==> src/rtl/jtkiwi_draw_pkg.sv <==
// Shared definitions for the SETA tile row renderer: FSM encoding, field
// positions in the draw command and the plane de-interleave helper.
package jtkiwi_draw_pkg;

  typedef enum logic [1:0] {
    IDLE  = 2'd0,
    FETCH = 2'd1,
    DRAW  = 2'd2
  } draw_state_t;

  // Field positions inside the tile code word
  localparam int HFLIP    = 15;
  localparam int VFLIP    = 14;
  localparam int TILE_MSB = 12;

  // Palette slice inside the attribute word
  localparam int PAL_MSB = 15;
  localparam int PAL_LSB = 11;

  // Pixel value that leaves the line buffer untouched
  localparam logic [3:0] TRANSPARENT = 4'd0;

  // Gather pixel p (0 = leftmost) from a word holding four 8-bit planes,
  // plane 3 in the top byte. Pixel p lives at bit 7-p of each plane byte.
  function automatic logic [3:0] plane_pixel(input logic [31:0] word,
                                             input logic [2:0]  p);
    logic [2:0] bit_idx;
    bit_idx = ~p;  // 7 - p for a 3-bit index
    plane_pixel = {word[{2'd3, bit_idx}], word[{2'd2, bit_idx}],
                   word[{2'd1, bit_idx}], word[{2'd0, bit_idx}]};
  endfunction

endpackage

==> src/rtl/jtkiwi_tiledraw_unpack.sv <==
// Plane de-interleaver: holds the fetched ROM word(s) and produces the
// 4-bit pixel for the current pixel counter and horizontal flip.
// With JTKIWI_TILEDRAW_PREFETCH_EN defined a second word register holds
// the half-1 data so it can be fetched while half 0 is being drawn.
module jtkiwi_tiledraw_unpack
  import jtkiwi_draw_pkg::*;
(
  input  logic        clk,
  input  logic        load0,
`ifdef JTKIWI_TILEDRAW_PREFETCH_EN
  input  logic        load1,
  input  logic        half,
`endif
  input  logic [31:0] rom_data,
  input  logic [2:0]  pix,
  input  logic        hflip,
  output logic [3:0]  pixel
);

  logic [31:0] word0;
  logic [2:0]  pix_idx;

  assign pix_idx = hflip ? ~pix : pix;

  // Capture the word for the half being drawn (or half 0 in prefetch builds)
  // NOTE: no reset on the word registers; each is reloaded before DRAW reads
  // it and the line buffer outputs are gated to zero outside DRAW.
  always_ff @(posedge clk) begin
    if (load0) word0 <= rom_data;
  end

`ifdef JTKIWI_TILEDRAW_PREFETCH_EN
  logic [31:0] word1;

  // Capture the half-1 word fetched during the half-0 pixels
  always_ff @(posedge clk) begin
    if (load1) word1 <= rom_data;
  end

  assign pixel = plane_pixel(half ? word1 : word0, pix_idx);
`else
  assign pixel = plane_pixel(word0, pix_idx);
`endif

endmodule

==> src/rtl/jtkiwi_tiledraw.sv <==
// Tile row renderer: accepts one draw command, fetches the 16-pixel row as
// two 32-bit ROM words and writes the opaque pixels to the line buffer,
// one per clock. Define JTKIWI_TILEDRAW_PREFETCH_EN to overlap the half-1
// ROM fetch with the half-0 pixel writes.
module jtkiwi_tiledraw
  import jtkiwi_draw_pkg::*;
#(
  parameter int HALF_CNT = 2
) (
  input  logic        clk,
  input  logic        rst,
  input  logic        draw,
  output logic        busy,
  input  logic [15:0] code,
  input  logic [15:0] attr,
  input  logic [8:0]  xpos,
  input  logic [3:0]  ysub,
  output logic [17:0] rom_addr,
  output logic        rom_cs,
  input  logic        rom_ok,
  input  logic [31:0] rom_data,
  output logic [8:0]  buf_addr,
  output logic        buf_we,
  output logic [8:0]  buf_din
);

  localparam logic LAST_HALF = 1'(HALF_CNT - 1);

  draw_state_t       state, state_nx;
  logic [TILE_MSB:0] tile;
  logic              hflip, vflip;
  logic [4:0]        pal;
  logic [8:0]        xpos_r;
  logic [3:0]        ysub_r;
  logic              half;
  logic [2:0]        pix;
  logic              req, req_half, req_first;
  logic              got;
  logic              accept;
  logic              half_end;
  logic              load0;
  logic [3:0]        pixel;
  logic              unused_bits;
`ifdef JTKIWI_TILEDRAW_PREFETCH_EN
  logic              have1;
  logic              load1;
`endif

  assign unused_bits = ^{code[13], attr[PAL_LSB-1:0]};

  // Data is only trusted once the address has been stable for a cycle
  assign got      = req & ~req_first & rom_ok;
  assign accept   = (state == IDLE) & draw;
  assign half_end = (state == DRAW) & (pix == 3'd7) & (half != LAST_HALF);

  assign rom_cs   = req;
  assign rom_addr = req ? {tile, ysub_r ^ {4{vflip}}, req_half ^ hflip} : '0;

  // FSM state register
  always_ff @(posedge clk) begin
    if (rst) state <= IDLE;
    else     state <= state_nx;
  end

  // Next state and line buffer outputs
  always_comb begin
    // NOTE: every output of this block gets a default first, so no path
    // through the case leaves one unassigned and no latch is inferred.
    state_nx = state;
    busy     = 1'b0;
    buf_we   = 1'b0;
    buf_addr = '0;
    buf_din  = '0;
    case (state)
      IDLE: begin
        if (draw) state_nx = FETCH;
      end
      FETCH: begin
        busy = 1'b1;
        if (got) state_nx = DRAW;
      end
      DRAW: begin
        busy     = 1'b1;
        buf_addr = xpos_r + {5'd0, half, pix};
        buf_din  = {pal, pixel};
        buf_we   = (pixel != TRANSPARENT);
        if (pix == 3'd7) begin
          if (half == LAST_HALF)  state_nx = IDLE;
`ifdef JTKIWI_TILEDRAW_PREFETCH_EN
          else if (have1 || got)  state_nx = DRAW;
`endif
          else                    state_nx = FETCH;
        end
      end
      default: state_nx = IDLE;
    endcase
  end

  // Latch the command fields when a draw is accepted
  always_ff @(posedge clk) begin
    if (rst) begin
      tile   <= '0;
      hflip  <= 1'b0;
      vflip  <= 1'b0;
      pal    <= '0;
      xpos_r <= '0;
      ysub_r <= '0;
    end else if (accept) begin
      tile   <= code[TILE_MSB:0];
      hflip  <= code[HFLIP];
      vflip  <= code[VFLIP];
      pal    <= attr[PAL_MSB:PAL_LSB];
      xpos_r <= xpos;
      ysub_r <= ysub;
    end
  end

  // Pixel counter and current half
  always_ff @(posedge clk) begin
    if (rst) begin
      pix  <= '0;
      half <= 1'b0;
    end else begin
      if (state == DRAW) pix <= pix + 3'd1;
      else               pix <= '0;
      if (accept)        half <= 1'b0;
      else if (half_end) half <= 1'b1;
    end
  end

  // ROM request sequencing; req_first marks the cycle after an address change
  always_ff @(posedge clk) begin
    if (rst) begin
      req       <= 1'b0;
      req_half  <= 1'b0;
      req_first <= 1'b0;
`ifdef JTKIWI_TILEDRAW_PREFETCH_EN
      have1     <= 1'b0;
`endif
    end else begin
      req_first <= 1'b0;
      if (accept) begin
        req       <= 1'b1;
        req_half  <= 1'b0;
        req_first <= 1'b1;
`ifdef JTKIWI_TILEDRAW_PREFETCH_EN
        have1     <= 1'b0;
      end else if (got && !req_half) begin
        req_half  <= 1'b1;
        req_first <= 1'b1;
      end else if (got) begin
        req   <= 1'b0;
        have1 <= 1'b1;
      end
`else
      end else if (got) begin
        req <= 1'b0;
      end else if (half_end) begin
        req       <= 1'b1;
        req_half  <= 1'b1;
        req_first <= 1'b1;
      end
`endif
    end
  end

`ifdef JTKIWI_TILEDRAW_PREFETCH_EN
  assign load0 = got & ~req_half;
  assign load1 = got &  req_half;
`else
  assign load0 = got;
`endif

  jtkiwi_tiledraw_unpack u_unpack (
    .clk      (clk),
    .load0    (load0),
`ifdef JTKIWI_TILEDRAW_PREFETCH_EN
    .load1    (load1),
    .half     (half),
`endif
    .rom_data (rom_data),
    .pix      (pix),
    .hflip    (hflip),
    .pixel    (pixel)
  );

endmodule

==> config.mk <==
export PLATFORM = asap7
export DESIGN_NAME = jtkiwi_tiledraw
export DESIGN_NICKNAME = d
export VERILOG_FILES = /design/src/rtl/jtkiwi_draw_pkg.sv /design/src/rtl/jtkiwi_tiledraw_unpack.sv /design/src/rtl/jtkiwi_tiledraw.sv
export SDC_FILE = /design/constraint.sdc
export NUM_CORES = 1
export LEC_CHECK = 0
export ABC_AREA = 1
export ABC_CLOCK_PERIOD_IN_PS = 270
export BUFFER_PORTS_ARGS = -buffer_cell BUFx2_ASAP7_75t_R
export CORE_UTILIZATION = 25
export CORNER = TC
export CTS_BUF_LIST = BUFx4_ASAP7_75t_R BUFx8_ASAP7_75t_R BUFx16f_ASAP7_75t_R
export DETAILED_ROUTE_END_ITERATION = 10
export PLACE_DENSITY = 0.52
export REMOVE_ABC_BUFFERS = 1
export SETUP_SLACK_MARGIN = 2.0
export SYNTH_ARGS = -nofsm -noshare
export SYNTH_HDL_FRONTEND = slang
export SYNTH_SLANG_ARGS = --single-unit
export TNS_END_PERCENT = 30
==> constraint.sdc <==
# times in ps, capacitances in fF
create_clock -name clk -period 270 [get_ports clk]
set_input_delay 54 -clock clk [delete_from_list [all_inputs] [get_ports clk]]
set_output_delay 54 -clock clk [all_outputs]
set_load 5 [all_outputs]
==> results of run 1 <==
worst max-delay path: cells and delay by family, from the launching register on:
kind | cells | cell delay, ps
AOI/OAI and AO/OA | 2 | 26
DFF | 1 | 61
xor gates and xnor gates | 1 | 30
and+or+nand+nor | 4 | 69
buffers and inverters | 3 | 83
layout by cell type, fill, tap and decap left out:
| cell | instances |
|---|---|
| BUFx6f | 16 |
| FAx1 | 1 |
| AND2x4 | 1 |
| OAI21x1 | 18 |
| AND4x1 | 2 |
| AND3x1 | 8 |
| NAND2x1 | 38 |
| OA211x2 | 24 |
| OR2x2 | 3 |
| BUFx10 | 1 |
| INVx3 | 2 |
| OA21x2 | 40 |
| INVx1 | 44 |
| BUFx16f | 1 |
| CKINVDCx5p33 | 1 |
| OR3x1 | 2 |
| XOR2x1 | 1 |
| NAND3x1 | 1 |
| XNOR2x1 | 1 |
| NOR2x1 | 77 |
| DFFHQNx1 | 74 |
| XNOR2x2 | 4 |
| AOI21x1 | 11 |
| BUFx2 | 75 |
| AO21x1 | 41 |
| BUFx4 | 9 |
| XOR2x2 | 4 |
| INVx2 | 5 |
| AND2x2 | 18 |
| BUFx3 | 52 |
| INVx4 | 1 |
worst max-delay path by stage:
stage,start,end,depth (start not counted)
2_1_floorplan,rom_cs,rom_cs,5
3_3_place_gp,pix[1],buf_addr[4],7
3_5_place_dp,pix[1],buf_addr[4],7
4_1_cts,pix[0],buf_we,10
5_1_grt,pix[0],buf_we,10
6_report,pix[0],buf_we,10
metal layers:
metal  GRT usage  up-vias  wire length, um
M6             0        0                0
M1             -     1683                -
M3       0.09730      168              541
M4       0.01961       80               81
M7             0        -                0
M5       0.02867        0               84
M2        0.1087     2113              472
state kept, by name (all words and copies together), names as in the netlist:
signal / cells
hflip: 1
tile: 13
state: 2
half: 1
vflip: 1
pix: 3
pal: 5
req_first: 1
req_half: 1
rom_cs: 1
ysub_r: 4
xpos_r: 9
u_unpack.word0: 32
cell type report:
type	count	area (um2)
clock buffers	10	1.239
clock inverters	6	0.6415
fillers	1050	144.7
inverters	47	2.129
multi-input cells	295	28.97
flip-flops and latches	74	21.58
well taps	108	3.149
repair buffers	144	12.55
through the flow:
stage          instance area [um2]  hold WS, ps  utilization  TNS, ps  power, mW
3_3_place_gp                 66.44        71.12       0.3091   -409.3     0.7283
5_1_grt                      70.26        1.700       0.3269    -2054     0.9770
4_1_cts                      70.19        4.835       0.3266    -1688     0.9507
2_1_floorplan                52.42        62.21            -   -12264     0.6756
3_5_place_dp                 66.44        70.72       0.3091   -472.1     0.7297
6_report                     70.26        7.645       0.3269    -1570     0.9427
what timing repair did:
action,4_1_cts,5_1_grt
hold endpoints to repair,0,0
pin swaps,11,8
setup endpoints to repair,38,38
gates cloned,2,0
setup buffers,5,1
resized for setup,57,3
power breakdown:
part	switching, mW	internal, mW
clock network	0.125	0.0934
registers	0.0402	0.410
logic	0.130	0.144
logic make-up (layout without fill, tap and decap cells):
family	after synthesis	after routing	share of synthesized area
AND/OR/NAND/NOR	150	150	0.2408
AO/OA/AOI/OAI	134	134	0.2523
buffers and inverters	75	207	0.08364
flip-flops	74	74	0.3930
XOR/XNOR	9	10	0.02655
adder cells (fa/ha/maj)	1	1	0.003717
==> metrics, run 1 <==
crit path max-delay cell type=DFFHQNx1; DRT Pass-1 Iters=2; CTS tree=done; Overflow after GRT=0; RSZ-0062 raised after global routing=yes; detailed router's first-iteration violation count=45; Root Buffer=BUFx4; H-Tree Depth=3; worst hold-check path type=in2reg; Startpoint Class=register; Post-CTS Hold Fix Bufs=0; I/O pin count=between 100 and 150; Area contributors post-synth=DFFHQNx1 39%, NOR2x1 12%, OA21x2 7.4%; Post-Syn Instances=between 400 and 500; Bufs on Longest Clock Path=2; largest net degree at the start of global routing=between 40 and 50; CP dominant cell by count=NOR2x1; Nets=around 650; vias per cell=around 5.9; Post-route DRC=0; Final Hold Fails=0; Post-synth top cells=77 x NOR2x1, 74 x DFFHQNx1, 46 x INVx1; Worst R2R Path Depth=7; Post-Syn Area per Cell=~0.12 um2; setup slack at placement=-57.06 ps; later-pin clock latency in the skew report=64 ps; PwrDens=between 10,000 and 15,000 nW/um2; CTS Sinks=74; min-delay src=rom_data[10]; worst reg2reg startpoint=state[1]; Max Cap Viol=0; Tot GR Track Use=0.05172; DIE HEIGHT=around 17 um; Routed Antenna Nets=0; synthesized flop and latch total=74; FF-to-FF End=pal[1]; Slew headroom=0.6551; Final Wtd Congestion=a little over 0.5; failing checks=negative setup slack; CP max stage delay=61 ps; vias in the first global route=~4,000; PnR worst setup slack=-122.2 ps; Hold Path Depth=2; Die W=approximately 17 um; CTS Buf Count=9; Synth Warn #=1; Leakage=roughly 65 nW; Crit path arrival time=about 340 ps; drt total wl=~1200 um; crit share post-route=1.452; Setup violations, final=25; initial core utilization=0.2555; core area=roughly 210 um2; # port buffers=~110; worst reg2reg setup slack=between 15 and 20 ps; final non-filler cell total=684; worst-margin pin slew=between 100 and 150 ps; Netlist cell types=24; Post-Syn Area=around 55 um2; Yosys top cell area share=0.3930; ys async rst share=0; Cells after DPL=about 660; sequential element share of the synthesized area=0.3930; worst vdd rail ir drop=approximately 2.6 mV; CP Cell Sequence=BUFx3, XNOR2x1, BUFx6f, AND2x2, OAI21x1, NOR2x1, NOR2x1, NOR2x1, AOI21x1, BUFx3; DR vias=between 4,000 and 5,000; Synth Flop Type=DFFHQNx1; worst-path fanout max=11; Final HPWL DP=a little under 900 um; min Tclk post-route=392.2 ps; number of cell rows=between 50 and 60; WHS Endpoint=u_unpack.word0[10]; Clock transition at path regs=25 ps; Setup Skew=~4.6 ps; Worst Setup End Kind=primary output; Routed wire per std cell=1.727 um; Syn-to-layout area delta=27.96%; Critical Path RT=around 220 ps; cell with the most instances after synthesis=NOR2x1; fraction of layout cells with a size suffix above 1=0.4462; # diodes=0; outcome=finished with violations; FMAX=2550 MHz; first-pass GRT wire length=about 1900 um; die area=roughly 280 um2; post-synth top area cell=DFFHQNx1; Slew Viols, Final=0; critical path type=reg2out
No activity file was read; power rests on OpenSTA's default activity.
==> run 2: changes to the inputs <==
- ABC_AREA: 1 -> default
==> run 2 against run 1 <==
Against the previous run:
- critical endpoint is now buf_addr[8]
- the run still ends with negative setup slack unresolved
- sequential share of layout area decreased by 1.4 points
- cell count decreased by 0.88%
- clock power increased by 26%
- critical path depth unchanged
- worst setup slack got worse by 39 ps
- non-clock buffer count increased by 16
- clock skew decreased by 0.68 ps
==> metrics, run 2 <==
Setup Skew=3.908 ps (was 4.590 ps); Crit path arrival time=378 ps (was 338 ps); Post-Syn Area=54.98 um2 (was 54.91 um2); post-synth top area cell=DFFHQNx1 (unchanged); die area=283.2 um2 (was 282.9 um2); outcome=finished with violations (unchanged); Slew headroom=0.6810 (was 0.6551); hold slack=7.225 ps (was 7.645 ps); Clock transition at path regs=26 ps (was 25 ps); routed wl M3=554 um (was 541 um); Nets=647 (was 653); most frequent cells in the layout=76 x BUFx2, 70 x DFFHQNx1, 55 x BUFx3, 52 x NOR2x1, 38 x NAND2x1 (was 77 x NOR2x1, 75 x BUFx2, 74 x DFFHQNx1, 52 x BUFx3, 44 x INVx1); drt total wl=1269 um (was 1181 um); Netlist cell types=32 (was 24); largest net degree at the start of global routing=54 (was 48); min-delay src=rom_data[13] (was rom_data[10]); DIE HEIGHT=16.83 um (was 16.82 um); DR vias=4,241 (was 4,044); post-synthesis compound-gate area fraction=0.2135 (was 0.2523); Bufs on Longest Clock Path=2 (unchanged); Tot GR Track Use=0.05404 (was 0.05172); worst reg2reg setup slack=4 ps (was 16 ps); PnR worst setup slack=-161.6 ps (was -122.2 ps); M4 WL=121 um (was 81 um); Die W=16.83 um (was 16.82 um); Combinational Power Share=0.243 (was 0.291); Overflow after GRT=0 (unchanged); initial core utilization=0.2549 (was 0.2555); sw power=0.2726 mW (was 0.2948 mW); Final Util=0.3419 (was 0.3269); area occupied by multi-input gates=30.36 um2 (was 28.97 um2); Post-synth top cells=74 x DFFHQNx1, 53 x NOR2x1, 40 x NAND2x1 (was 77 x NOR2x1, 74 x DFFHQNx1, 46 x INVx1); CTS tree=done (unchanged); crit share post-route=1.598 (was 1.452); Routed Antenna Nets=0 (unchanged); vias in the first global route=4,134 (was 4,028); # diodes=0 (unchanged); Yosys top cell area share=0.3925 (was 0.3930); later-pin clock latency in the skew report=65 ps (was 64 ps); critical path type=reg2out (unchanged); Setup violations, final=35 (was 25); H-Tree Depth=3 (unchanged); Leakage=76.28 nW (was 65.31 nW); Pwr Total=0.9598 mW (was 0.9427 mW); RSZ-0062 raised after global routing=yes (unchanged); Post-route DRC=0 (unchanged); Largest regs=u_unpack.word0: 32 flops, tile: 13 flops, xpos_r: 9 flops (unchanged); fraction of layout cells with a size suffix above 1=0.5281 (was 0.4462); # port buffers=107 (unchanged); setup slack at placement=-110.6 ps (was -57.06 ps); Startpoint Class=register (unchanged); Post-Syn Instances=424 (was 443); CTS Sinks=74 (unchanged); FMAX=2317 MHz (was 2550 MHz); area share of fa/ha/maj cells after synthesis=0.01326 (was 0.003717); main combinational cell family by area after synthesis=simple AND/OR/NAND/NOR gates (was compound AO/OA/AOI/OAI gates); worst reg2reg startpoint=pix[1] (was state[1]); Routed wire per std cell=1.872 um (was 1.727 um); Final Hold Fails=0 (unchanged); top sig layer=M5 (unchanged); worst-path fanout max=2 (was 11); cell with the most instances after synthesis=DFFHQNx1 (was NOR2x1); Area contributors post-synth=DFFHQNx1 39%, NOR2x1 8.4%, OA211x2 7.6% (was DFFHQNx1 39%, NOR2x1 12%, OA21x2 7.4%); sequential share of power=0.470 (was 0.478); Finished Cell Area=73.76 um2 (was 70.26 um2); vias per cell=6.255 (was 5.912); Syn-to-layout area delta=34.16% (was 27.96%); sequential element share of the synthesized area=0.3925 (was 0.3930); M2 WL=521 um (was 472 um); area share of and/or/nand/nor cells after synthesis=0.2761 (was 0.2408); xor and xnor area share after synthesis=0.04375 (was 0.02655); Worst Setup End Kind=primary output (unchanged); Synth Flop Type=DFFHQNx1 (unchanged); Final HPWL DP=935.1 um (was 877.4 um); Reg area=21.64 um2 (was 21.58 um2); max reg flops=32 (unchanged); CP startpoint=pix[0] (unchanged); CTS Buf Count=9 (unchanged); Post-Syn Area per Cell=0.1297 um2 (was 0.1239 um2); worst vdd rail ir drop=2.427 mV (was 2.605 mV); final non-filler cell total=678 (was 684); first-pass GRT wire length=1954 um (was 1863 um); Root Buffer=BUFx4 (unchanged); synthesized flop and latch total=74 (unchanged); Setup TNS=-2076 ps (was -1570 ps); worst-margin pin slew=102.1 ps (was 110.4 ps); PwrDens=13,010 nW/um2 (was 13,420 nW/um2); worst hold-check path type=in2reg (unchanged); I/O pin count=120 (unchanged); Slew Viols, Final=0 (unchanged); detailed router's first-iteration violation count=66 (was 45); min Tclk post-route=431.6 ps (was 392.2 ps); switch share=0.2840 (was 0.3127); Cells after DPL=650 (was 661); failing checks=negative setup slack (unchanged); DRT Pass-1 Iters=4 (was 2); Final Wtd Congestion=0.5207 (was 0.5178); number of cell rows=54 (unchanged); largest register by flop count=u_unpack.word0 (unchanged); Internal=0.6871 mW (was 0.6479 mW); Synth Warn #=1 (unchanged); clock power share=0.287 (was 0.232); most common cell after layout, fill and taps aside=BUFx2 (was NOR2x1); Critical Path RT=216 ps (about the same); filler cell count in the final layout=1,006 (was 1,050); Max Cap Viol=0 (unchanged); core area=215.7 um2 (was 214.9 um2); ys async rst share=0 (unchanged); Placed Instance Area=67.67 um2 (was 66.44 um2)
[run 2: changes by cell type after synthesis, sizes merged, moves of 4 or more]
cell / change
OA211: +12
INV: -25
XOR2: +9
OR3: +19
MAJ: +4
NOR2: -24
OAI21: -15
AND2: +8
OR4: +7
AO21: -4
OA21: -21
AOI21: -10
AND3: +7
[run 2: final cells by class]
type,count,area share
clock buffers,12,0.02550
clock inverters,4,0.007907
multi-input cells,298,0.4115
flip-flops and latches,74,0.2933
repair buffers,160,0.2048
well taps,108,0.04270
inverters,22,0.01423
[run 2: cell families after synthesis]
kind of cell               Yosys count
xor gates and xnor gates            15
adders and majority gates            5
and+or+nand+nor                    171
buffers and inverters               52
AOI/OAI and AO/OA                  107
DFF                                 74
[run 2: power groups by stage]
stage / logic, mW / clock network, mW / registers, mW
after detailed placement: 0.225 / 0 / 0.465
after global routing: 0.244 / 0.292 / 0.455
after global placement: 0.224 / 0 / 0.465
final: 0.233 / 0.275 / 0.451
after CTS: 0.230 / 0.281 / 0.452
after floorplan: 0.166 / 0 / 0.465
[run 2: worst max-delay path, stage by stage, from the launching register on]
cell and delay, ps:
DFFHQNx1 57, OR2x2 30, INVx2 9, FAx1 20
MAJx2 32, MAJx2 27, OR3x1 30, OR3x1 33
XOR2x2 36, AND2x4 19, BUFx6f 18
[run 2: layer usage]
layer  up-vias  GRT usage
M1        1721          -
M2        2207     0.1195
M3         242    0.09634
M4          71    0.02577
M5           0    0.02525
M6           0          0
M7           -          0
[run 2: path summary, 6_finish.rpt]
| path | endpoint | cells past startpoint |
|---|---|---|
| min reg2reg | u_unpack.word0[6] | 2 |
| max | buf_addr[8] | 10 |
| min | u_unpack.word0[13] | 2 |
| max reg2reg | req_half | 7 |
[run 2: what timing repair did]
| item | 4_1_cts | 5_1_grt |
|---|---|---|
| pin swaps | 10 | 17 |
| setup buffers | 6 | 5 |
| hold endpoints to repair | 1 | 0 |
| hold buffers | 1 | 0 |
| setup endpoints to repair | 39 | 39 |
| cloned | 0 | 1 |
| resized for setup | 54 | 46 |
==> run 3: changes to the inputs <==
- ABC_CLOCK_PERIOD_IN_PS: 270 -> 510
- PLACE_DENSITY: 0.52 -> 0.51
- clock period: 270 -> 510 ps (I/O delays scaled with it)
==> run 3 against run 2 <==
Against the previous run:
- the flow now finishes without violations
- register-to-register slack better by 190 ps
- first-iteration DRC count is 29% higher
- worst setup slack better by 180 ps
- combinational power is 54% lower
- clock power is 63% lower
- sequential power is 47% lower
- critical path depth stayed put
- non-clock buffer count is 43 lower
- largest cell class unchanged
- highest routed layer unchanged
==> metrics, run 3 (synthesized netlist as in run 2, its figures left out) <==
crit share post-route=0.9693; Final Wtd Congestion=0.5266 (was 0.5207); Routed Antenna Nets=0 (unchanged); Slew headroom=0.2472 (was 0.6810); most frequent cells in the layout=106 x BUFx2, 73 x DFFHQNx1, 53 x NOR2x1, 40 x NAND2x1, 37 x AO21x1 (was 76 x BUFx2, 70 x DFFHQNx1, 55 x BUFx3, 52 x NOR2x1, 38 x NAND2x1); Worst Setup End Kind=primary output (unchanged); Final HPWL DP=901.4 um (was 935.1 um); H-Tree Depth=3 (unchanged); setup slack at placement=46.49 ps (was -110.6 ps); worst-path fanout max=3 (was 2); routed wl M3=523 um (was 554 um); Combinational Power Share=0.238 (was 0.243); CP Cell Sequence=OR2x2, INVx1, FAx1, MAJx2, MAJx2, OR3x1, OR3x1, XOR2x2, AND2x4, BUFx3 (was OR2x2, INVx2, FAx1, MAJx2, MAJx2, OR3x1, OR3x1, XOR2x2, AND2x4, BUFx6f); Root Buffer=BUFx4 (unchanged); Pwr Total=0.4522 mW (was 0.9598 mW); Crit path arrival time=392 ps (was 378 ps); # diodes=0 (unchanged); Final Hold Fails=0 (unchanged); Setup violations, final=0 (was 35); core area=215.7 um2 (unchanged); later-pin clock latency in the skew report=63 ps (was 65 ps); PwrDens=6846 nW/um2 (was 13,010 nW/um2); crit path max-delay cell type=DFFHQNx1 (unchanged); vias per cell=6.322 (was 6.255); Final Util=0.3062 (was 0.3419); worst hold-check path type=in2reg (unchanged); worst vdd rail ir drop=1.485 mV (was 2.427 mV); top sig layer=M5 (unchanged); detailed router's first-iteration violation count=85 (was 66); CTS Buf Count=9 (unchanged); Setup Skew=3.623 ps (was 3.908 ps); hold slack=51.33 ps (was 7.225 ps); Post-CTS Hold Fix Bufs=0 (was 1); critical path type=reg2out (unchanged); Leakage=58.36 nW (was 76.28 nW); switch share=0.2925 (was 0.2840); M2 WL=519 um (was 521 um); Routed wire per std cell=1.918 um (was 1.872 um); # port buffers=107 (unchanged); Clock transition at path regs=23 ps (was 26 ps); largest net degree at the start of global routing=70 (was 54); Post-route DRC=0 (unchanged); Bufs on Longest Clock Path=2 (unchanged); Critical Path RT=408 ps (was 216 ps); max reg flops=32 (unchanged); outcome=completed (was finished with violations); Nets=604 (was 647); M4 WL=105 um (was 121 um); sw power=0.1323 mW (was 0.2726 mW); Internal=0.3199 mW (was 0.6871 mW); min Tclk post-route=around 500 ps; drt total wl=1216 um (was 1269 um); DIE HEIGHT=16.83 um (unchanged); Slew Viols, Final=0 (unchanged); Syn-to-layout area delta=20.15% (was 34.16%); fraction of layout cells with a size suffix above 1=0.4677 (was 0.5281); DRT Pass-1 Iters=3 (was 4); number of cell rows=54 (unchanged); sequential share of power=0.533 (was 0.470); first-pass GRT wire length=1867 um (was 1954 um); Tot GR Track Use=0.05174 (was 0.05404); clock power share=0.229 (was 0.287); CTS Sinks=74 (unchanged); FMAX=slightly above 2000 MHz; vias in the first global route=3,927 (was 4,134); I/O pin count=120 (unchanged); PnR worst setup slack=15.65 ps (was -161.6 ps); Die W=16.83 um (unchanged); Reg area=21.59 um2 (was 21.64 um2); CTS tree=done (unchanged); Largest regs=u_unpack.word0: 32 flops, tile: 13 flops, xpos_r: 9 flops (unchanged); DR vias=4,008 (was 4,241); largest register by flop count=u_unpack.word0 (unchanged); die area=283.2 um2 (unchanged); initial core utilization=0.2549 (unchanged); CP max stage delay=55 ps (was 57 ps); most common cell after layout, fill and taps aside=BUFx2 (unchanged); area occupied by multi-input gates=30.05 um2 (was 30.36 um2); filler cell count in the final layout=1,035 (was 1,006); Overflow after GRT=0 (unchanged); Setup TNS=0 ps (was -2076 ps); RSZ-0062 raised after global routing=yes (unchanged); Max Cap Viol=0 (unchanged); worst-margin pin slew=240.9 ps (was 102.1 ps); Startpoint Class=register (unchanged)
run 3: changes by cell type in the layout (fill, tap and decap cells not counted), sizes merged:
cell and change:
BUF -45, CKINVDC -1, INV +2
run 3: worst paths after layout:
| check | start | to | slack [ps] | cells past startpoint |
|---|---|---|---|---|
| worst max-delay path | xpos_r[0] | buf_addr[8] | 16 | 10 |
| worst min-delay path | rst | req_first | 51 | 2 |
| worst max register to register | state[1] | pal[3] | 191 | 5 |
| worst min register to register | u_unpack.word0[6] | u_unpack.word0[6] | 66 | 2 |
run 3: power groups by stage:
stage | Combinational (mW) | Sequential (mW) | Clock [mW]
CTS | 0.108 | 0.241 | 0.107
finish | 0.108 | 0.241 | 0.103
global route | 0.114 | 0.243 | 0.112
detailed placement | 0.108 | 0.248 | 0
floorplan | 0.0880 | 0.246 | 0
global placement | 0.107 | 0.248 | 0
run 3: worst max-delay path, delay by kind of cell (launching register included):
kind                       cells  cell delay [ps]
adders and majority gates      3               88
buffers and inverters          2               35
xor gates and xnor gates       1               36
and+or+nand+nor                4              114
DFF                            1               55
run 3: timing repair:
item	4_1_cts	5_1_grt
hold endpoints to repair	0	0
setup buffers	3	1
pin swaps	2	3
endpoints found under the setup margin	1	3
gates resized for setup	2	5
run 3: through the flow:
step / instances / instance area (um2)
final: 634 / 66.06
after global routing: 634 / 66.06
after CTS: 633 / 65.89
after detailed placement: 615 / 64.14
after global placement: 615 / 64.14
after floorplan: 394 / 52.60
run 3: metal layers:
layer,vias up,global-route usage
M7,-,0
M6,0,0
M5,0,0.02296
M4,70,0.02521
M3,187,0.09092
M2,2117,0.1167
M1,1634,-
run 3: final cells by class:
cell class	count	share of cell area
clock inverters	5	0.005518
well taps	108	0.04767
inverters	22	0.01523
multi-input cells	298	0.4549
flip-flops and latches	74	0.3269
clock buffers	10	0.01655
repair buffers	117	0.1333
